===== config.mk =====
export PLATFORM = ihp-sg13g2
export DESIGN_NAME = multicycle_adder_subtracter_module
export DESIGN_NICKNAME = d
export VERILOG_FILES = /design/src/rtl/multicycle_adder_subtracter_module.sv
export SDC_FILE = /design/constraint.sdc
export NUM_CORES = 1
export LEC_CHECK = 0
export ABC_AREA = 0
export BUFFER_PORTS_ARGS = -buffer_cell sg13g2_buf_2
export CAP_MARGIN = 20
export CORE_UTILIZATION = 58
export DETAILED_ROUTE_END_ITERATION = 10
export PLACE_DENSITY_LB_ADDON = 0.25
export SYNTH_ARGS = -nofsm -noshare
export SYNTH_HDL_FRONTEND = slang
export SYNTH_SLANG_ARGS = --single-unit

===== constraint.sdc =====
create_clock -name clk -period 1.9 [get_ports clk]
set_clock_uncertainty 0.05 [all_clocks]
set_input_delay 0.285 -clock clk [delete_from_list [all_inputs] [get_ports clk]]
set_output_delay 0.285 -clock clk [all_outputs]
set_load 0.02 [all_outputs]

===== src/rtl/multicycle_adder_subtracter_module.sv =====
// Two's-complement add/subtract processed CHUNK bits per cycle, with optional saturation.
// Latency: start at edge 0 -> done pulse after edge N (N = WIDTH/CHUNK), ready again after edge N+1.
// Backpressure: start is only honoured while ready=1; requests during RUN/DONE are dropped, not queued.
module multicycle_adder_subtracter_module #(
    parameter int WIDTH = 16,
    parameter int CHUNK = 4
) (
    input  logic             clk,
    input  logic             rst_n,
    input  logic             start,
    input  logic [WIDTH-1:0] a,
    input  logic [WIDTH-1:0] b,
    input  logic             s,
    input  logic             sat,
    output logic             ready,
    output logic             done,
    output logic [WIDTH-1:0] sum,
    output logic             cout,
    output logic             v,
    output logic             zero
);

    localparam int N    = WIDTH / CHUNK;
    localparam int IDXW = (N > 1) ? $clog2(N) : 1;

    typedef enum logic [1:0] {IDLE, RUN, DONE} state_t;

    state_t           state_q;
    logic [WIDTH-1:0] a_q, b_q, res_q;
    logic             carry_q, sat_q;
    logic [IDXW-1:0]  idx_q;
    logic             ready_q, done_q, cout_q, v_q, zero_q;
    logic [WIDTH-1:0] sum_q;

    logic [CHUNK-1:0] a_chk, b_chk;
    logic [CHUNK:0]   chk_sum;
    logic [WIDTH-1:0] res_d, final_d;
    logic             msb_cin, v_d, last;

    always_comb begin
        a_chk   = a_q[int'(idx_q)*CHUNK +: CHUNK];
        b_chk   = b_q[int'(idx_q)*CHUNK +: CHUNK];
        chk_sum = {1'b0, a_chk} + {1'b0, b_chk} + {{CHUNK{1'b0}}, carry_q};
        res_d   = res_q;
        res_d[int'(idx_q)*CHUNK +: CHUNK] = chk_sum[CHUNK-1:0];
        // Carry into the MSB recovered from the MSB sum bit; only meaningful on the last chunk.
        msb_cin = a_q[WIDTH-1] ^ b_q[WIDTH-1] ^ res_d[WIDTH-1];
        v_d     = msb_cin ^ chk_sum[CHUNK];
        if (sat_q && v_d) begin
            final_d = a_q[WIDTH-1] ? {1'b1, {(WIDTH-1){1'b0}}} : {1'b0, {(WIDTH-1){1'b1}}};
        end else begin
            final_d = res_d;
        end
        last = (idx_q == IDXW'(N-1));
    end

    always_ff @(posedge clk) begin
        if (!rst_n) begin
            state_q <= IDLE;
            a_q     <= '0;
            b_q     <= '0;
            res_q   <= '0;
            carry_q <= 1'b0;
            sat_q   <= 1'b0;
            idx_q   <= '0;
            ready_q <= 1'b1;
            done_q  <= 1'b0;
            sum_q   <= '0;
            cout_q  <= 1'b0;
            v_q     <= 1'b0;
            zero_q  <= 1'b1;
        end else begin
            done_q <= 1'b0;
            case (state_q)
                IDLE: begin
                    if (start) begin
                        a_q     <= a;
                        b_q     <= b ^ {WIDTH{s}};
                        sat_q   <= sat;
                        carry_q <= s;
                        idx_q   <= '0;
                        ready_q <= 1'b0;
                        state_q <= RUN;
                    end
                end
                RUN: begin
                    res_q   <= res_d;
                    carry_q <= chk_sum[CHUNK];
                    idx_q   <= idx_q + 1'b1;
                    if (last) begin
                        sum_q   <= final_d;
                        cout_q  <= chk_sum[CHUNK];
                        v_q     <= v_d;
                        zero_q  <= (final_d == '0);
                        done_q  <= 1'b1;
                        state_q <= DONE;
                    end
                end
                DONE: begin
                    ready_q <= 1'b1;
                    state_q <= IDLE;
                end
                default: begin
                    ready_q <= 1'b1;
                    state_q <= IDLE;
                end
            endcase
        end
    end

    assign ready = ready_q;
    assign done  = done_q;
    assign sum   = sum_q;
    assign cout  = cout_q;
    assign v     = v_q;
    assign zero  = zero_q;

endmodule

===== ihp-sg13g2_excerpts/config.mk =====
# Excerpt of ihp-sg13g2/config.mk
# The design's config.mk overrides what is set with ?=.
export DONT_USE_CELLS += \
sg13g2_lgcp_1 \
sg13g2_sighold \
sg13g2_slgcp_1 \
sg13g2_dfrbp_2
export IO_PLACER_V ?= Metal2
export IO_PLACER_H ?= Metal3
export CORE_MARGIN ?= 17.5
export PLACE_DENSITY ?= 0.65
export MIN_ROUTING_LAYER    ?= Metal2
export MAX_ROUTING_LAYER    ?= Metal5

===== ihp-sg13g2_excerpts/tech.lef =====
# Excerpt of ihp-sg13g2/lef/sg13g2_tech.lef
LAYER Metal1
  TYPE ROUTING ;
  DIRECTION HORIZONTAL ;
  PITCH 0.42 ;
  WIDTH 0.16 ;
END Metal1
LAYER Metal2
  TYPE ROUTING ;
  DIRECTION VERTICAL ;
  PITCH 0.48 ;
  WIDTH 0.20 ;
END Metal2
LAYER Metal3
  TYPE ROUTING ;
  DIRECTION HORIZONTAL ;
  PITCH 0.42 ;
  WIDTH 0.20 ;
END Metal3
LAYER Metal4
  TYPE ROUTING ;
  DIRECTION VERTICAL ;
  PITCH 0.48 ;
  WIDTH 0.20 ;
END Metal4
LAYER Metal5
  TYPE ROUTING ;
  DIRECTION HORIZONTAL ;
  PITCH 0.42 ;
  WIDTH 0.20 ;
END Metal5
# Excerpt of ihp-sg13g2/lef/sg13g2_stdcell.lef
SITE CoreSite
  CLASS CORE ;
  SIZE 0.48 BY 3.78 ;
END CoreSite

===== ihp-sg13g2_excerpts/setRC.tcl =====
# Excerpt of ihp-sg13g2/setRC.tcl
# kohm/um and pF/um, for estimates until the routed wires are extracted.
set_layer_rc -layer Metal2 -resistance 2.53519E-03 -capacitance 1.69121E-04
set_layer_rc -layer Metal3 -resistance 1.54329E-03 -capacitance 1.82832E-04
set_layer_rc -layer Metal4 -resistance 6.31424E-04 -capacitance 1.66454E-04
set_layer_rc -layer Metal5 -resistance 6.84051E-04 -capacitance 8.57431E-05
set_wire_rc -signal -resistance 2.07259E-03 -capacitance 1.73072E-04
set_wire_rc -clock -resistance 2.48603E-03 -capacitance 1.44812E-04

===== ihp-sg13g2_excerpts/cells.lib =====
/* An excerpt, not the whole library; the values are those that the flow read. Cells: for some kinds
   of gate, the type with the most instances after synthesis (run 1). It also covers part of the
   worst setup path after layout (run 1). Delay tables are given for some arcs of that path. Where
   several tables fit an arc's edges, the slowest sets its delay; tables that set no delay on this
   path are left out. The other tables are samples, cut to their first index points. Other cells,
   attributes and tables are omitted. */
/* ihp-sg13g2/lib/sg13g2_stdcell_typ_1p20V_25C.lib */
library (sg13g2_stdcell_typ_1p20V_25C) {
  delay_model : table_lookup;
  capacitive_load_unit (1,pf);
  leakage_power_unit : "1pW";
  time_unit : "1ns";
  voltage_unit : "1V";
  input_threshold_pct_fall : 50;
  input_threshold_pct_rise : 50;
  nom_temperature : 25;
  nom_voltage : 1.2;
  output_threshold_pct_fall : 50;
  output_threshold_pct_rise : 50;
  slew_lower_threshold_pct_fall : 20;
  slew_lower_threshold_pct_rise : 20;
  slew_upper_threshold_pct_fall : 80;
  slew_upper_threshold_pct_rise : 80;
  operating_conditions (sg13g2_stdcell_typ_1p20V_25C) {
    process : 1;
    temperature : 25;
    voltage : 1.2;
  }
  power_lut_template (POWER_7x7ds1) {
    variable_1 : input_transition_time;
    variable_2 : total_output_net_capacitance;
  }
  lu_table_template (TIMING_DELAY_7x7ds1) {
    variable_1 : input_net_transition;
    variable_2 : total_output_net_capacitance;
  }
  power_lut_template (passive_POWER_7x1ds1) {
    variable_1 : input_transition_time;
  }
  cell (sg13g2_a21o_2) {
    area : 14.5152;
    pin (X) {
      direction : "output";
      function : "((A1*A2)+B1)";
      timing () {
        related_pin : "A1";
        timing_sense : positive_unate;
        timing_type : combinational;
        when : "!B1";
        cell_fall (TIMING_DELAY_7x7ds1) {
          index_1 ("0.0186, 0.0966, 0.174, 0.3294, 0.6408, 1.263, 2.5074");
          index_2 ("0.001, 0.0468, 0.078, 0.1296, 0.216, 0.36, 0.6");
          values ( \
            "0.116168, 0.192407, 0.229488, 0.288029, 0.384164, 0.543484, 0.80847", \
            "0.146876, 0.22352, 0.260912, 0.319453, 0.415567, 0.576012, 0.84003", \
            "0.169711, 0.247857, 0.285371, 0.344156, 0.440368, 0.599791, 0.864857", \
            "0.205754, 0.287643, 0.325571, 0.384699, 0.480992, 0.640391, 0.905415", \
            "0.256918, 0.346314, 0.385336, 0.444917, 0.541327, 0.700833, 0.966044", \
            "0.324614, 0.427211, 0.469355, 0.530949, 0.627191, 0.786319, 1.05097", \
            "0.416294, 0.53964, 0.586544, 0.653373, 0.752429, 0.912478, 1.17771" \
          );
        }
      }
    }
    pin (A1) {
      direction : "input";
      capacitance : 0.00289873;
    }
    pin (A2) {
      direction : "input";
      capacitance : 0.00289238;
    }
    pin (B1) {
      direction : "input";
      capacitance : 0.00274853;
    }
  }
  cell (sg13g2_buf_8) {
    area : 23.5872;
    pin (X) {
      direction : "output";
      function : "A";
      timing () {
        related_pin : "A";
        timing_sense : positive_unate;
        timing_type : combinational;
        cell_rise (TIMING_DELAY_7x7ds1) {
          index_1 ("0.0186, 0.0966, 0.174, 0.3294, 0.6408, 1.263, 2.5074");
          index_2 ("0.001, 0.1872, 0.312, 0.5184, 0.864, 1.44, 2.4");
          values ( \
            "0.0558704, 0.128711, 0.172578, 0.244419, 0.365035, 0.565099, 0.898737", \
            "0.0936785, 0.167695, 0.211413, 0.283443, 0.403843, 0.604508, 0.938082", \
            "0.118276, 0.194256, 0.23788, 0.309986, 0.430223, 0.630608, 0.964049", \
            "0.153844, 0.234287, 0.277558, 0.348997, 0.468887, 0.668695, 1.00243", \
            "0.202884, 0.292883, 0.335451, 0.406911, 0.526009, 0.725633, 1.05896", \
            "0.269509, 0.377137, 0.419155, 0.489546, 0.608051, 0.806617, 1.13888", \
            "0.359444, 0.487487, 0.536873, 0.606497, 0.725066, 0.923544, 1.25452" \
          );
        }
      }
    }
    pin (A) {
      direction : "input";
      capacitance : 0.00856578;
    }
  }
  cell (sg13g2_dfrbpq_1) {
    area : 48.9888;
    cell_leakage_power : 510.516;
    pin (Q) {
      direction : "output";
      function : "IQ";
    }
    pin (CLK) {
      direction : "input";
      capacitance : 0.00276968;
      internal_power () {
        rise_power (passive_POWER_7x1ds1) {
          index_1 ("0.0186, 0.0966, 0.174");
          values ( \
            "0.0110468, 0.0106605, 0.0106869" \
          );
        }
      }
    }
    pin (D) {
      direction : "input";
      capacitance : 0.00141962;
    }
    pin (RESET_B) {
      direction : "input";
      capacitance : 0.00508666;
    }
    ff (IQ,IQN) {
      clear : "RESET_B'";
      clocked_on : "CLK";
      next_state : "D";
    }
  }
  cell (sg13g2_nand2_1) {
    area : 7.2576;
    cell_leakage_power : 81.2456;
    pin (Y) {
      direction : "output";
      function : "!(A*B)";
    }
    pin (A) {
      direction : "input";
      capacitance : 0.00288593;
    }
    pin (B) {
      direction : "input";
      capacitance : 0.00297812;
    }
  }
  cell (sg13g2_o21ai_1) {
    area : 9.072;
    cell_leakage_power : 126.64;
    pin (Y) {
      direction : "output";
      function : "!((A1+A2)*B1)";
      timing () {
        related_pin : "A1";
        timing_sense : negative_unate;
        timing_type : combinational;
        cell_rise (TIMING_DELAY_7x7ds1) {
          index_1 ("0.0186, 0.0966, 0.174, 0.3294, 0.6408, 1.263, 2.5074");
          index_2 ("0.001, 0.0234, 0.039, 0.0648, 0.108, 0.18, 0.3");
          values ( \
            "0.0668415, 0.223627, 0.330984, 0.508018, 0.804765, 1.29807, 2.12143", \
            "0.0953483, 0.256032, 0.363672, 0.540956, 0.837477, 1.33134, 2.15476", \
            "0.113884, 0.283765, 0.391799, 0.569293, 0.86581, 1.36012, 2.18272", \
            "0.14018, 0.334521, 0.447091, 0.626565, 0.923634, 1.41808, 2.24234", \
            "0.177062, 0.419033, 0.545726, 0.737104, 1.04045, 1.5361, 2.35958", \
            "0.230108, 0.545586, 0.69841, 0.92049, 1.25197, 1.76604, 2.59242", \
            "0.311662, 0.729801, 0.929623, 1.20332, 1.59581, 2.17108, 3.04503" \
          );
        }
      }
      internal_power () {
        related_pin : "B1";
        rise_power (POWER_7x7ds1) {
          index_1 ("0.0186, 0.0966");
          index_2 ("0.001, 0.0234, 0.039");
          values ( \
            "0.00172614, 0.00224959, 0.00224182", \
            "0.00156982, 0.00200902, 0.00204874" \
          );
        }
      }
    }
    pin (A1) {
      direction : "input";
      capacitance : 0.00337155;
    }
    pin (A2) {
      direction : "input";
      capacitance : 0.0033406;
    }
    pin (B1) {
      direction : "input";
      capacitance : 0.00320963;
    }
  }
}

==> Word-level counts from Yosys, hierarchy flattened <==
Index checks and enable logic that the tools add are counted.
{ "classes": {"n_mux": 13, "n_addsub": 4, "reduce_logical": 10, "n_eq_ne": 4, "n_shift": 4, "bitwise_logic": 5} }
{ "ops": {"columns": ["cell", "count"], "rows": [
  ["$neg A4 Y33", 1],
  ["$shift A4 B33 Y16 const A", 1],
  ["$shiftx A4 B33 Y16", 1],
  ["$mux W16", 2],
  ["$shiftx A16 B5 Y4", 2],
  ["$bwmux W16", 1],
  ["$logic_not A16 Y1", 1],
  ["$xor A16 B16 Y16", 1],
  ["$reduce_and A2 Y1", 6],
  ["$pmux W2 S2", 2],
  ["$mux W2", 3],
  ["$add A4 B4 Y5", 1],
  ["$add A5 B1 Y5", 1],
  ["$ne A2 B2 Y1 const B", 2],
  ["$pmux W1 S2", 2],
  ["$mux W1", 3],
  ["$xor A1 B1 Y1", 3],
  ["$add A2 B1 Y2 const B", 1],
  ["$eq A2 B1 Y1 const B", 1],
  ["$eq A2 B2 Y1 const B", 1],
  ["$logic_not A2 Y1", 1],
  ["$reduce_bool A2 Y1", 1],
  ["$logic_and A1 B1 Y1", 1],
  ["$not A1 Y1", 1]
]} }
{ "totals": {"register_bits": 75, "word_cells": 53, "output_inout_bits": 21} }

==> Logic depth before layout (Yosys ltp) <==
Gate-level depths: netlist (run 1).
{ "logic_depth": {"depth_word": 10, "ltp_mapped": 13} }

==> Least setup slack after synthesis (run 1) <==
Ideal clock, no wire load.
{ "synth_path": {"path_kind": "register to register", "start": "register idx_q[1]", "end": "register sum_q[12] (netlist: sum[12])", "path_slack_ns": 0.150, "required_ns": 1.723, "arrival_time_ns": 1.572, "setup_time_ns": 0.127, "n_path_buf": 4, "stages_incl_launch_ff": 13, "synth_period_minus_slack_ns": 1.750, "path_cell_list": "dfrbpq_1 -> buf_16 -> mux4_1 -> o21ai_1 -> nand2_2 -> a21o_1 -> buf_4 -> xnor2_1 -> xor2_1 -> o21ai_1 -> buf_8 -> buf_16 -> a22oi_1"} }
{ "synth_via": {"elab_chain_cells": 9} }
{ "synth_lines": {"columns": ["element", "line_no", "source"], "rows": [
  ["from (decl)", "31", "logic [IDXW-1:0] idx_q;"],
  ["from (signal assigned)", "89", "idx_q <= idx_q + 1'b1;"],
  ["$shiftx A16 B5 Y4 (on tied branches)", "41, 42", null],
  ["$add A4 B4 Y5", "43", "chk_sum = {1'b0, a_chk} + {1'b0, b_chk} + {{CHUNK{1'b0}}, carry_q};"],
  ["$add A5 B1 Y5", "43", null],
  ["$shiftx A4 B33 Y16", "45", "res_d[int'(idx_q)*CHUNK +: CHUNK] = chk_sum[CHUNK-1:0];"],
  ["$bwmux W16", "45", null],
  ["$xor A1 B1 Y1", "47", "msb_cin = a_q[WIDTH-1] ^ b_q[WIDTH-1] ^ res_d[WIDTH-1];"],
  ["$xor A1 B1 Y1", "48", "v_d = msb_cin ^ chk_sum[CHUNK];"],
  ["$logic_and A1 B1 Y1", "49", "if (sat_q && v_d) begin"],
  ["$mux W16", "49", null],
  ["to (signal assigned)", "91", "sum_q <= final_d;"],
  ["to (decl)", "33", "logic [WIDTH-1:0] sum_q;"]
]} }
Parallel ways exist; a longest one is shown, timed or not.
A chain may end at the register's enable or synchronous reset.

==> Worst setup path in the final report (run 1) <==
{ "layout_path": {"start": "register idx_q[0]", "end": "register sum_q[7] (netlist: sum[7])"} }
Same word-level chain as after synthesis.

==> The excerpt's cells in the synthesized netlist (run 1) <==
{ "synth_cell_usage": {"columns": ["cell", "count", "total_area_um2"], "rows": [
  ["nand2_1", 76, 551.6],
  ["dfrbpq_1", 75, 3674.2],
  ["o21ai_1", 67, 607.8],
  ["buf_8", 4, 94.3],
  ["types not in the excerpt (27)", 240, 2646.9],
  ["total", 462, 7574.8]
]} }

==> Cell delays on the worst setup path of the routed design (run 1) <==
With extracted wires. A load is pins plus wire; the timer also models wire resistance, so a delay can differ from the table's value at that load.
{ "layout_path_start": {"path_kind": "register to register", "launch_clock_arrival_ns": 0.3313} }
{ "layout_arcs": {"columns": ["cell", "pins", "edges", "wire_delay_in_ns", "input_slew_ns", "fanout", "load_pF", "cell_delay_ns"], "rows": [
  ["dfrbpq_2", "CLK -> Q", "rise -> rise", 0.0000, 0.0327, 2, 0.0137, 0.1941],
  ["buf_8", "A -> X", "rise -> rise", 0.0001, 0.0412, 6, 0.0677, 0.0921],
  ["mux4_1", "S0 -> X", "rise -> fall", 0.0017, 0.0462, 4, 0.0169, 0.2662],
  ["o21ai_1", "A1 -> Y", "fall -> rise", 0.0003, 0.0825, 2, 0.0113, 0.1639],
  ["nand2_2", "B -> Y", "rise -> fall", 0.0001, 0.1480, 2, 0.0130, 0.0990],
  ["a21o_2", "A1 -> X", "fall -> fall", 0.0002, 0.0697, 4, 0.0194, 0.1670],
  ["xnor2_1", "A -> Y", "fall -> fall", 0.0002, 0.0537, 3, 0.0128, 0.1381],
  ["xor2_1", "B -> X", "fall -> fall", 0.0001, 0.0927, 1, 0.0054, 0.1227],
  ["o21ai_1", "A2 -> Y", "fall -> rise", 0.0001, 0.0700, 2, 0.0118, 0.1557],
  ["buf_2", "A -> X", "rise -> rise", 0.0002, 0.1496, 7, 0.0326, 0.1598],
  ["a22oi_1", "A1 -> Y", "rise -> fall", 0.0002, 0.0781, 1, 0.0044, 0.0842]
]} }
{ "layout_capture": {"arrival_time_ns": 1.9772, "required_ns": 2.0565, "path_slack_ns": 0.0793} }

==> flow_results.xml, run 1 <==
<?xml version="1.0" encoding="UTF-8"?>
<metrics>
  <group name="placed_design">
    <metric name="routability_driven_placement_congestion_ratio" unit="">0.518</metric>
    <metric name="place.port_buffers" unit="">57</metric>
    <metric name="placed_cell_area" unit="µm²">8600</metric>
    <metric name="dp.final_hpwl" unit="µm">11300</metric>
    <metric name="dpl.cell_count" unit="">611</metric>
  </group>
  <group name="synthesis">
    <metric name="netlist_instances" unit="">462</metric>
    <metric name="synth_ff_type" unit="">sg13g2_dfrbpq_1</metric>
    <metric name="synth_cell_type_count" unit="">31</metric>
    <metric name="post_synth.cell_area_avg" unit="µm²">16.4</metric>
    <metric name="synth.largest_area_cell" unit="">sg13g2_dfrbpq_1</metric>
    <metric name="synth_seq_cells" unit="">75</metric>
    <metric name="area_of_the_mapped_netlist" unit="µm²">7580</metric>
    <metric name="yosys_top_cell_area_share" unit="">0.485</metric>
    <metric name="synth_sequential_area_ratio" unit="">0.485</metric>
    <metric name="number_of_warnings_reported_in_the_yosys_synthesis_log" unit="">1</metric>
    <metric name="ranking_of_synthesized_cells_by_area" unit="">sg13g2_dfrbpq_1 49%, sg13g2_o21ai_1 8.0%, sg13g2_nand2_1 7.3%, sg13g2_nor2_1 4.7%, sg13g2_xnor2_1 4.6%</metric>
  </group>
  <group name="clock_tree">
    <metric name="cts_inserted_buffers" unit="">17</metric>
    <metric name="root_buffer" unit="">sg13g2_buf_4</metric>
    <metric name="cts.sinks" unit="">75</metric>
    <metric name="cts_buffer_depth" unit="">2</metric>
    <metric name="tritoncts_clock_tree" unit="">done</metric>
    <metric name="cts.htree.levels" unit="">4</metric>
    <metric name="clk_transition_reported_paths" unit="ns">0.04</metric>
    <metric name="clk_latency" unit="ns">0.33</metric>
  </group>
  <group name="finish">
    <metric name="stdcell_count" unit="">644</metric>
    <metric name="nets" unit="">678</metric>
    <metric name="layout-drive-gt1-share" unit="">0.148</metric>
    <metric name="diodes" unit="">0</metric>
    <metric name="flow.area_growth_from_synthesis" unit="%">20.7</metric>
    <metric name="post_route_design_area" unit="µm²">9140</metric>
  </group>
  <group name="critical_path">
    <metric name="cp_arrival" unit="ns">1.98</metric>
    <metric name="maximum_net_fanout_on_the_critical_path" unit="">7</metric>
    <metric name="crit_chain" unit="">buf_8 &gt; mux4_1 &gt; o21ai_1 &gt; nand2_2 &gt; a21o_2 &gt; xnor2_1 &gt; xor2_1 &gt; o21ai_1 &gt; buf_2 &gt; a22oi_1</metric>
    <metric name="worst_setup_path_end_kind" unit="">flop</metric>
    <metric name="worstSetupPathType" unit="">reg2reg</metric>
    <metric name="critPathRequiredTime" unit="ns">2.06</metric>
    <metric name="crit_path_start_kind" unit="">flop</metric>
    <metric name="cpMaxStageDelayCell" unit="">sg13g2_mux4_1</metric>
    <metric name="path_common_cell" unit="">sg13g2_o21ai_1</metric>
    <metric name="cpPeakStageDelay" unit="ns">0.27</metric>
  </group>
  <group name="global_route">
    <metric name="grt_antenna_before_repair" unit="">0</metric>
    <metric name="grt_usage" unit="">0.0919</metric>
    <metric name="number_of_global_route_vias_before_repair" unit="">3635</metric>
    <metric name="global_route_wire_length_before_repair" unit="µm">23200</metric>
    <metric name="grt_overflow" unit="">0</metric>
    <metric name="largest_net_degree_at_the_start_of_global_routing" unit="">17</metric>
  </group>
  <group name="sta">
    <metric name="finalSetupViolCount" unit="">0</metric>
    <metric name="clock.fmax" unit="MHz">549</metric>
    <metric name="fin_crit_sh" unit="">0.958</metric>
    <metric name="final.min_clock_period" unit="ns">1.82</metric>
    <metric name="hold_fails_final_rpt" unit="">0</metric>
    <metric name="finalMaxSlewViolations" unit="">0</metric>
    <metric name="max_slew.worst_pin.slew" unit="ns">0.273</metric>
    <metric name="fanout_violations" unit="">1</metric>
    <metric name="relative_slew_margins" unit="">0.891</metric>
    <metric name="whs" unit="ns">0.0681</metric>
  </group>
  <group name="run_status">
    <metric name="failed_checks" unit="">max-fanout violations</metric>
    <metric name="outcome" unit="">finished with violations</metric>
  </group>
  <group name="floorplanning">
    <metric name="fp.coreArea" unit="µm²">12500</metric>
    <metric name="die_height" unit="µm">149</metric>
    <metric name="nWellTaps" unit="">0</metric>
    <metric name="num_rows" unit="">29</metric>
    <metric name="dieArea" unit="µm²">22300</metric>
    <metric name="floorplan.initialDensity" unit="">0.607</metric>
    <metric name="ioPinCount" unit="">58</metric>
    <metric name="die_x" unit="µm">149</metric>
  </group>
  <group name="detailed_routing">
    <metric name="routed_via_density" unit="">5.75</metric>
    <metric name="routed_wirelength" unit="µm">14500</metric>
    <metric name="drt_pre_antenna_iters" unit="">4</metric>
    <metric name="detailedRoute.firstIterationViolations" unit="">259</metric>
    <metric name="drc_markers" unit="">0</metric>
    <metric name="ant_nets" unit="">0</metric>
    <metric name="post_drt_wl_per_cell" unit="µm">22.5</metric>
    <metric name="vias" unit="">3703</metric>
  </group>
  <group name="power">
    <metric name="report.power.total" unit="µW">3740</metric>
    <metric name="ir_drop" unit="µV">4640</metric>
    <metric name="p_leak" unit="µW">0.255</metric>
    <metric name="power.density_cell_area" unit="nW/µm²">409</metric>
  </group>
  <group name="flow_run">
    <metric name="maxCapViolCount" unit="">0</metric>
  </group>
  <group name="min_path">
    <metric name="hold_path_class" unit="">in2reg</metric>
  </group>
</metrics>
per-layer routing:
metal,vias to the layer above,routed length [µm],global-route usage
Metal3,147,5360,0.123
Metal4,2,822,0.00310
Metal5,-,11,0
Metal1,1921,-,-
Metal2,1633,8270,0.257
stage by stage:
step / setup TNS, ns / util / worst slack, ns
after global routing: -0.138 / 0.733 / -0.0235
after floorplan: 0 / - / 0.150
after global placement: 0 / 0.689 / 0.0509
final: 0 / 0.733 / 0.0793
after CTS: 0 / 0.724 / 0.000335
after detailed placement: -0.161 / 0.689 / -0.0216
path summary, 6_finish.rpt:
path,start,to,slack (ns),depth (start not counted)
worst min-delay path,a[3],a_q[3],0.07,3
worst min register to register,sum[4],sum[4],0.23,2
worst max-delay path,idx_q[0],sum[7],0.08,10
worst max register to register,idx_q[0],sum[7],0.08,10
cells in the mapped netlist (3+ instances only):
cell,count
sg13g2_buf_1,29
sg13g2_nand2_2,3
sg13g2_a21oi_1,38
sg13g2_buf_8,4
sg13g2_nor2_1,49
sg13g2_a21o_1,3
sg13g2_inv_1,6
sg13g2_dfrbpq_1,75
sg13g2_nand2_1,76
sg13g2_and2_1,15
sg13g2_xor2_1,5
sg13g2_nor2b_1,5
sg13g2_buf_16,3
sg13g2_a22oi_1,9
sg13g2_o21ai_1,67
sg13g2_xnor2_1,24
sg13g2_or2_1,4
sg13g2_nand2b_1,13
sg13g2_a221oi_1,9
sg13g2_nor3_1,4
sg13g2_mux4_1,8
worst max-delay path, delay by kind of cell (launching register included):
kind / cells / cell delay, ns
and+or+nand+nor: 1 / 0.10
muxes: 1 / 0.27
AOI/OAI and AO/OA: 4 / 0.57
buffers and inverters: 2 / 0.25
xor gates and xnor gates: 2 / 0.26
DFF: 1 / 0.19
layout by cell type, fill, tap and decap left out, types with 8 or more instances in the layout:
cell type	n
sg13g2_nor2_1	47
sg13g2_a22oi_1	9
sg13g2_nand2_1	76
sg13g2_xnor2_1	24
sg13g2_buf_2	64
sg13g2_dfrbpq_1	73
sg13g2_buf_1	55
sg13g2_a21oi_1	38
sg13g2_and2_1	15
sg13g2_buf_8	18
sg13g2_nand2b_1	13
sg13g2_mux4_1	8
sg13g2_tiehi	75
sg13g2_inv_1	11
sg13g2_o21ai_1	67
sg13g2_a221oi_1	9
report_power, final:
| group | switching [µW] | internal [µW] |
|---|---|---|
| clock network | 420 | 642 |
| logic | 244 | 186 |
| registers | 34.7 | 2220 |
| total | 699 | 3040 |
cells by family (layout without fill, tap and decap cells):
logic type	Yosys count	in the layout	synth area share
XOR/XNOR	29	29	0.0556
AO/OA/AOI/OAI	127	127	0.163
other	1	75	0.000958
AND/OR/NAND/NOR	176	176	0.183
multiplexers	11	11	0.0477
buffers and inverters	43	151	0.0644
flip-flops	75	75	0.485
final cells by class:
cell class | instances | area (µm²)
Sequential cell | 75 | 3680
Multi-Input combinational cell | 343 | 3410
Clock inverter | 5 | 27.2
Fill cell | 588 | 3330
Timing Repair Buffer | 123 | 1060
Inverter | 6 | 32.7
Tie cell | 75 | 544
Clock buffer | 17 | 392
what timing repair did:
| action | 4_1_cts | 5_1_grt |
|---|---|---|
| setup endpoints to repair | 15 | 25 |
| gates resized for setup | 3 | 11 |
| hold buffers | 0 | 0 |
| setup buffers | 1 | 10 |
| pin swaps | 1 | 8 |
registers in the layout (all words and copies together), names as in the netlist, 2 cells and up:
name     count
a_q         16
b_q         16
idx_q        2
res_q       16
state_q      2
sum         16
No activity file was read; power rests on OpenSTA's default activity.
==> run 2: changes to the inputs <==
Settings changed: CORE_MARGIN from default to 20.
==> flow_results.xml, run 2 (synthesized netlist as in run 1, its figures left out) <==
<?xml version="1.0" encoding="UTF-8"?>
<metrics>
  <group name="detailed_routing">
    <metric name="vias" unit="">3722</metric>
    <metric name="drc_markers" unit="">0</metric>
    <metric name="ant_nets" unit="">0</metric>
    <metric name="detailedRoute.firstIterationViolations" unit="">215</metric>
    <metric name="post_drt_wl_per_cell" unit="µm">23.0</metric>
    <metric name="routed_via_density" unit="">5.69</metric>
    <metric name="routed_wirelength" unit="µm">15100</metric>
    <metric name="drt_pre_antenna_iters" unit="">5</metric>
  </group>
  <group name="finish">
    <metric name="post_route_design_area" unit="µm²">9270</metric>
    <metric name="nets" unit="">688</metric>
    <metric name="final.fill_count" unit="">557</metric>
    <metric name="most_used_cells_in_the_layout_excluding_fill_and_tap_cells" unit="">75 x sg13g2_nand2_1, 75 x sg13g2_tiehi, 73 x sg13g2_dfrbpq_1, 67 x sg13g2_o21ai_1, 65 x sg13g2_buf_2</metric>
    <metric name="flow.area_growth_from_synthesis" unit="%">22.3</metric>
    <metric name="final_standard_cell_utilization_of_the_core" unit="">0.743</metric>
    <metric name="layout-drive-gt1-share" unit="">0.153</metric>
    <metric name="diodes" unit="">0</metric>
  </group>
  <group name="sta">
    <metric name="clock.fmax" unit="MHz">515</metric>
    <metric name="setup_tns" unit="ns">-0.169</metric>
    <metric name="finalMaxSlewViolations" unit="">0</metric>
    <metric name="max_slew.worst_pin.slew" unit="ns">0.313</metric>
    <metric name="finalSetupViolCount" unit="">7</metric>
    <metric name="relative_slew_margins" unit="">0.875</metric>
    <metric name="hold_fails_final_rpt" unit="">0</metric>
    <metric name="fin_ws" unit="ns">-0.0402</metric>
    <metric name="fanout_violations" unit="">1</metric>
    <metric name="fin_crit_sh" unit="">1.02</metric>
    <metric name="final.min_clock_period" unit="ns">1.94</metric>
    <metric name="rsz_0062_raised_after_global_routing" unit="">true</metric>
  </group>
  <group name="floorplanning">
    <metric name="num_rows" unit="">29</metric>
    <metric name="die_x" unit="µm">154</metric>
    <metric name="nWellTaps" unit="">0</metric>
    <metric name="dieArea" unit="µm²">23800</metric>
    <metric name="die_height" unit="µm">154</metric>
    <metric name="fp.coreArea" unit="µm²">12500</metric>
    <metric name="ioPinCount" unit="">58</metric>
    <metric name="floorplan.initialDensity" unit="">0.607</metric>
  </group>
  <group name="clock_tree">
    <metric name="cts.htree.levels" unit="">4</metric>
    <metric name="tritoncts_clock_tree" unit="">done</metric>
    <metric name="root_buffer" unit="">sg13g2_buf_4</metric>
    <metric name="clk_transition_reported_paths" unit="ns">0.03</metric>
    <metric name="cts_inserted_buffers" unit="">17</metric>
    <metric name="cts.sinks" unit="">75</metric>
    <metric name="clk_latency" unit="ns">0.34</metric>
    <metric name="cts_buffer_depth" unit="">2</metric>
    <metric name="cts_hold_repair.buffers" unit="">0</metric>
  </group>
  <group name="critical_path">
    <metric name="cpPeakStageDelay" unit="ns">0.31</metric>
    <metric name="path_common_cell" unit="">sg13g2_a21oi_2</metric>
    <metric name="critPathRequiredTime" unit="ns">2.06</metric>
    <metric name="cp.buffers_inverters" unit="">3</metric>
    <metric name="crit_family" unit="">multiplexers</metric>
    <metric name="crit_chain" unit="">buf_8 &gt; mux4_1 &gt; xor2_1 &gt; nor3_1 &gt; mux2_2 &gt; a21oi_2 &gt; xnor2_1 &gt; buf_2 &gt; buf_1 &gt; a21oi_2 &gt; o21ai_1</metric>
    <metric name="maximum_net_fanout_on_the_critical_path" unit="">7</metric>
    <metric name="worst_setup_path_end_kind" unit="">flop</metric>
    <metric name="cp_arrival" unit="ns">2.10</metric>
    <metric name="worstSetupPathType" unit="">reg2reg</metric>
    <metric name="crit_path_start_kind" unit="">flop</metric>
    <metric name="cpMaxStageDelayCell" unit="">sg13g2_mux4_1</metric>
  </group>
  <group name="placed_design">
    <metric name="dp.final_hpwl" unit="µm">11500</metric>
    <metric name="routability_driven_placement_congestion_ratio" unit="">0.518</metric>
    <metric name="place.port_buffers" unit="">57</metric>
    <metric name="placed_cell_area" unit="µm²">8680</metric>
  </group>
  <group name="power">
    <metric name="power.density_cell_area" unit="nW/µm²">406</metric>
    <metric name="p_leak" unit="µW">0.254</metric>
    <metric name="ir_drop" unit="µV">6520</metric>
  </group>
  <group name="global_route">
    <metric name="grt_antenna_before_repair" unit="">0</metric>
    <metric name="global_route_wire_length_before_repair" unit="µm">23100</metric>
    <metric name="largest_net_degree_at_the_start_of_global_routing" unit="">17</metric>
    <metric name="number_of_global_route_vias_before_repair" unit="">3624</metric>
    <metric name="grt_usage" unit="">0.0856</metric>
    <metric name="grt_overflow" unit="">0</metric>
  </group>
  <group name="run_status">
    <metric name="outcome" unit="">finished with violations</metric>
    <metric name="failed_checks" unit="">max-fanout violations, negative setup slack</metric>
  </group>
  <group name="flow_run">
    <metric name="maxCapViolCount" unit="">0</metric>
  </group>
  <group name="min_path">
    <metric name="hold_path_class" unit="">in2reg</metric>
  </group>
</metrics>
run 2: path summary, 6_finish.rpt:
kind,start,to,slack [ns],cells after the start
setup / recovery,idx_q[0],sum[0],-0.04,11
hold / removal,a[3],a_q[3],0.07,3
setup reg to reg,idx_q[0],sum[0],-0.04,11
hold reg to reg,sum[8],sum[8],0.23,2
run 2: layout make-up:
| cell class | count | area (µm²) | area share |
|---|---|---|---|
| Tie cell | 75 | 544 | 0.0587 |
| Inverter | 6 | 32.7 | 0.00352 |
| Multi-Input combinational cell | 343 | 3440 | 0.372 |
| Clock buffer | 17 | 392 | 0.0423 |
| Clock inverter | 5 | 27.2 | 0.00294 |
| Timing Repair Buffer | 133 | 1150 | 0.124 |
| Sequential cell | 75 | 3680 | 0.397 |
run 2: repair_timing:
item / CTS / global route
setup buffers: 7 / 8
pin swaps: 3 / 14
gates resized for setup: 2 / 12
endpoints found under the setup margin: 17 / 22
run 2: power by group:
part / switching (µW) / internal (µW)
logic: 257 / 190
clock network: 423 / 642
registers: 33.9 / 2220
run 2: routing by layer:
layer / global-route usage / vias up / part of all wire / routed length, µm
Metal1: - / 1949 / - / -
Metal2: 0.236 / 1626 / 0.56 / 8430
Metal3: 0.119 / 145 / 0.38 / 5710
Metal4: 0.00251 / 2 / 0.060 / 899
Metal5: 0 / - / 0.00086 / 13
run 2: worst min-delay path: stages:
cell            delay (ns)
sg13g2_buf_2          0.06
sg13g2_nand2_1        0.03
sg13g2_a21oi_1        0.05
run 2: metrics by stage:
step	instances	power, µW	hold WS, ns	setup WS, ns
finish	654	3760	0.0705	-0.0402
global route	654	3900	0.0461	-0.0904
CTS	647	3760	0.0538	0.00891
detailed placement	618	2680	0.226	-0.101
global placement	618	2660	0.223	0.0225
floorplan	536	2560	0.227	0.150
==> run 3: changes to the inputs <==
Settings changed: ABC_AREA 0 to 1.
==> flow_results.xml, run 3 <==
<?xml version="1.0" encoding="UTF-8"?>
<metrics>
  <group name="run_status">
    <metric name="outcome" unit="">finished with violations</metric>
    <metric name="failed_checks" unit="">max-fanout violations, negative setup slack</metric>
  </group>
  <group name="detailed_routing">
    <metric name="maxUsedRoutingLayer" unit="">Metal4</metric>
    <metric name="ant_nets" unit="">0</metric>
    <metric name="drt_pre_antenna_iters" unit="">4</metric>
    <metric name="vias" unit="">3810</metric>
    <metric name="routed_wirelength" unit="µm">14700</metric>
    <metric name="wirelength_metal2" unit="µm">7550</metric>
    <metric name="routed_via_density" unit="">5.39</metric>
    <metric name="drc_markers" unit="">0</metric>
    <metric name="detailedRoute.firstIterationViolations" unit="">305</metric>
    <metric name="wl_metal4" unit="µm">644</metric>
    <metric name="post_drt_wl_per_cell" unit="µm">20.8</metric>
    <metric name="routed-wl-metal3" unit="µm">6470</metric>
  </group>
  <group name="critical_path">
    <metric name="cpMaxStageDelayCell" unit="">sg13g2_dfrbpq_2</metric>
    <metric name="cpPeakStageDelay" unit="ns">0.20</metric>
    <metric name="path_common_cell" unit="">sg13g2_nand2_2</metric>
    <metric name="cp_arrival" unit="ns">2.19</metric>
    <metric name="crit_path_start_kind" unit="">flop</metric>
    <metric name="critPathRequiredTime" unit="ns">2.07</metric>
    <metric name="worstSetupPathType" unit="">reg2reg</metric>
    <metric name="worst_setup_path_end_kind" unit="">flop</metric>
    <metric name="cp.buffers_inverters" unit="">3</metric>
    <metric name="maximum_net_fanout_on_the_critical_path" unit="">7</metric>
    <metric name="reg2reg_setup_slack" unit="ns">-0.12</metric>
    <metric name="crit_chain" unit="">buf_8 &gt; nor2_2 &gt; buf_8 &gt; nand2_2 &gt; o21ai_1 &gt; nand2b_1 &gt; nand2_2 &gt; nand2_2 &gt; o21ai_1 &gt; nand2_2 &gt; nand2_2 &gt; nand2_2 &gt; nand2_2 &gt; nand2_2 &gt; nand2_2 &gt; nand2_2 &gt; nand3_1 &gt; buf_4 &gt; o21ai_1 &gt; nand2_1 &gt; nor2_2 &gt; nand2_2 &gt; nand2_2</metric>
    <metric name="crit_family" unit="">simple AND/OR/NAND/NOR gates</metric>
  </group>
  <group name="synthesis">
    <metric name="ranking_of_synthesized_cells_by_area" unit="">sg13g2_dfrbpq_1 49%, sg13g2_o21ai_1 10%, sg13g2_a21oi_1 7.4%, sg13g2_nand2_1 5.9%, sg13g2_inv_1 4.0%</metric>
    <metric name="synth_ff_type" unit="">sg13g2_dfrbpq_1</metric>
    <metric name="netlist_instances" unit="">489</metric>
    <metric name="post_synth_most_frequent_cells" unit="">82 x sg13g2_o21ai_1, 75 x sg13g2_dfrbpq_1, 61 x sg13g2_a21oi_1, 60 x sg13g2_nand2_1, 55 x sg13g2_inv_1</metric>
    <metric name="synth_seq_cells" unit="">75</metric>
    <metric name="synth.most_common_cell" unit="">sg13g2_o21ai_1</metric>
    <metric name="number_of_warnings_reported_in_the_yosys_synthesis_log" unit="">1</metric>
    <metric name="post_synth.cell_area_avg" unit="µm²">15.2</metric>
    <metric name="synth.largest_area_cell" unit="">sg13g2_dfrbpq_1</metric>
    <metric name="yosys_top_cell_area_share" unit="">0.494</metric>
    <metric name="synth_cell_type_count" unit="">29</metric>
    <metric name="synth_sequential_area_ratio" unit="">0.494</metric>
    <metric name="area_of_the_mapped_netlist" unit="µm²">7440</metric>
  </group>
  <group name="clock_tree">
    <metric name="cts_buffer_depth" unit="">2</metric>
    <metric name="cts.htree.levels" unit="">4</metric>
    <metric name="cts.sinks" unit="">75</metric>
    <metric name="root_buffer" unit="">sg13g2_buf_4</metric>
    <metric name="cts_inserted_buffers" unit="">17</metric>
    <metric name="cts_hold_repair.buffers" unit="">0</metric>
    <metric name="tritoncts_clock_tree" unit="">done</metric>
    <metric name="clk_latency" unit="ns">0.34</metric>
    <metric name="clk_transition_reported_paths" unit="ns">0.03</metric>
  </group>
  <group name="placed_design">
    <metric name="dp.final_hpwl" unit="µm">11300</metric>
    <metric name="routability_driven_placement_congestion_ratio" unit="">0.497</metric>
    <metric name="place.port_buffers" unit="">57</metric>
  </group>
  <group name="min_path">
    <metric name="hold_path_class" unit="">in2reg</metric>
  </group>
  <group name="sta">
    <metric name="fanout_violations" unit="">1</metric>
    <metric name="fin_ws" unit="ns">-0.120</metric>
    <metric name="max_slew.worst_pin.slew" unit="ns">0.304</metric>
    <metric name="finalMaxSlewViolations" unit="">0</metric>
    <metric name="fin_crit_sh" unit="">1.06</metric>
    <metric name="rsz_0062_raised_after_global_routing" unit="">true</metric>
    <metric name="final.min_clock_period" unit="ns">2.02</metric>
    <metric name="relative_slew_margins" unit="">0.879</metric>
    <metric name="setup_tns" unit="ns">-1.66</metric>
    <metric name="hold_fails_final_rpt" unit="">0</metric>
    <metric name="clock.fmax" unit="MHz">495</metric>
    <metric name="finalSetupViolCount" unit="">17</metric>
  </group>
  <group name="finish">
    <metric name="mostFrequentLayoutCell" unit="">sg13g2_o21ai_1</metric>
    <metric name="final_standard_cell_utilization_of_the_core" unit="">0.766</metric>
    <metric name="most_used_cells_in_the_layout_excluding_fill_and_tap_cells" unit="">82 x sg13g2_o21ai_1, 79 x sg13g2_buf_1, 75 x sg13g2_tiehi, 73 x sg13g2_dfrbpq_1, 65 x sg13g2_buf_2</metric>
    <metric name="diodes" unit="">0</metric>
    <metric name="flow.area_growth_from_synthesis" unit="%">27.2</metric>
    <metric name="layout-drive-gt1-share" unit="">0.219</metric>
    <metric name="nets" unit="">741</metric>
  </group>
  <group name="power">
    <metric name="report.power.total" unit="µW">3870</metric>
    <metric name="power.density_cell_area" unit="nW/µm²">408</metric>
    <metric name="ir_drop" unit="µV">6530</metric>
    <metric name="p_leak" unit="µW">0.240</metric>
  </group>
  <group name="floorplanning">
    <metric name="fp.coreArea" unit="µm²">12400</metric>
    <metric name="dieArea" unit="µm²">23500</metric>
    <metric name="ioPinCount" unit="">58</metric>
    <metric name="die_x" unit="µm">153</metric>
    <metric name="die_height" unit="µm">153</metric>
    <metric name="floorplan.initialDensity" unit="">0.602</metric>
    <metric name="num_rows" unit="">29</metric>
    <metric name="nWellTaps" unit="">0</metric>
  </group>
  <group name="global_route">
    <metric name="grt_usage" unit="">0.0868</metric>
    <metric name="number_of_global_route_vias_before_repair" unit="">3901</metric>
    <metric name="grt_overflow" unit="">0</metric>
    <metric name="largest_net_degree_at_the_start_of_global_routing" unit="">17</metric>
    <metric name="global_route_wire_length_before_repair" unit="µm">23500</metric>
    <metric name="grt_antenna_before_repair" unit="">0</metric>
  </group>
  <group name="flow_run">
    <metric name="maxCapViolCount" unit="">0</metric>
  </group>
</metrics>
-- run 3: cell types whose count changed after synthesis, moves of 14 or more --
cell	change
sg13g2_xor2_1	+14
sg13g2_nand3_1	+17
sg13g2_o21ai_1	+15
sg13g2_nand2_2	+18
sg13g2_and2_1	-14
sg13g2_nand2_1	-16
sg13g2_a21oi_1	+23
sg13g2_nor2_1	-32
sg13g2_xnor2_1	-22
sg13g2_inv_1	+49
-- run 3: cell type report --
type / count / area [µm²]
Clock buffer: 17 / 392
Clock inverter: 5 / 27.2
Fill cell: 537 / 2900
Inverter: 59 / 347
Multi-Input combinational cell: 323 / 3120
Sequential cell: 75 / 3680
Tie cell: 75 / 544
Timing Repair Buffer: 153 / 1360
-- run 3: routing by layer --
metal / global-route usage / up-vias
Metal1: - / 2025
Metal2: 0.216 / 1674
Metal3: 0.139 / 111
Metal4: 0.00136 / 0
Metal5: 0 / -
-- run 3: timing repair --
item,CTS,global route
pin swaps,14,10
setup endpoints to repair,17,21
gates resized for setup,16,19
setup buffers,22,6
-- run 3: final timing paths --
check	from	cells after the start	to
worst min-delay path	a[2]	3	a_q[2]
worst min register to register	b_q[8]	2	b_q[8]
worst max register to register	idx_q[0]	23	zero
worst max-delay path	idx_q[0]	23	zero
-- run 3: kinds of logic (layout without fill, tap and decap cells) --
group | count (synthesis) | count (layout) | synth area share
buffers and inverters | 90 | 234 | 0.0956
other | 1 | 75 | 0.000975
DFF | 75 | 75 | 0.494
AOI/OAI and AO/OA | 167 | 167 | 0.216
and+or+nand+nor | 135 | 135 | 0.153
xor gates and xnor gates | 21 | 21 | 0.0410
-- run 3: power breakdown --
group / switching, µW / internal, µW
Clock: 412 / 642
Combinational: 323 / 212
Sequential: 37.7 / 2240
-- run 3: worst reg2reg max path: cells and delay by family, from the launching register on --
family,cells,stage delay (ns)
AOI/OAI and AO/OA,3,0.20
and+or+nand+nor,17,1.14
DFF,1,0.20
buffers and inverters,3,0.34
-- run 3: through the flow --
step / area [µm²] / hold WS (ns) / cells / worst slack, ns
6_report: 9470 / 0.106 / 707 / -0.120
5_1_grt: 9470 / 0.0988 / 707 / -0.246
4_1_cts: 9370 / 0.0885 / 706 / -0.0158
3_5_place_dp: 8710 / 0.230 / 662 / -0.118
3_3_place_gp: 8710 / 0.230 / 662 / -0.0583
2_1_floorplan: 7980 / 0.216 / 563 / 0.109
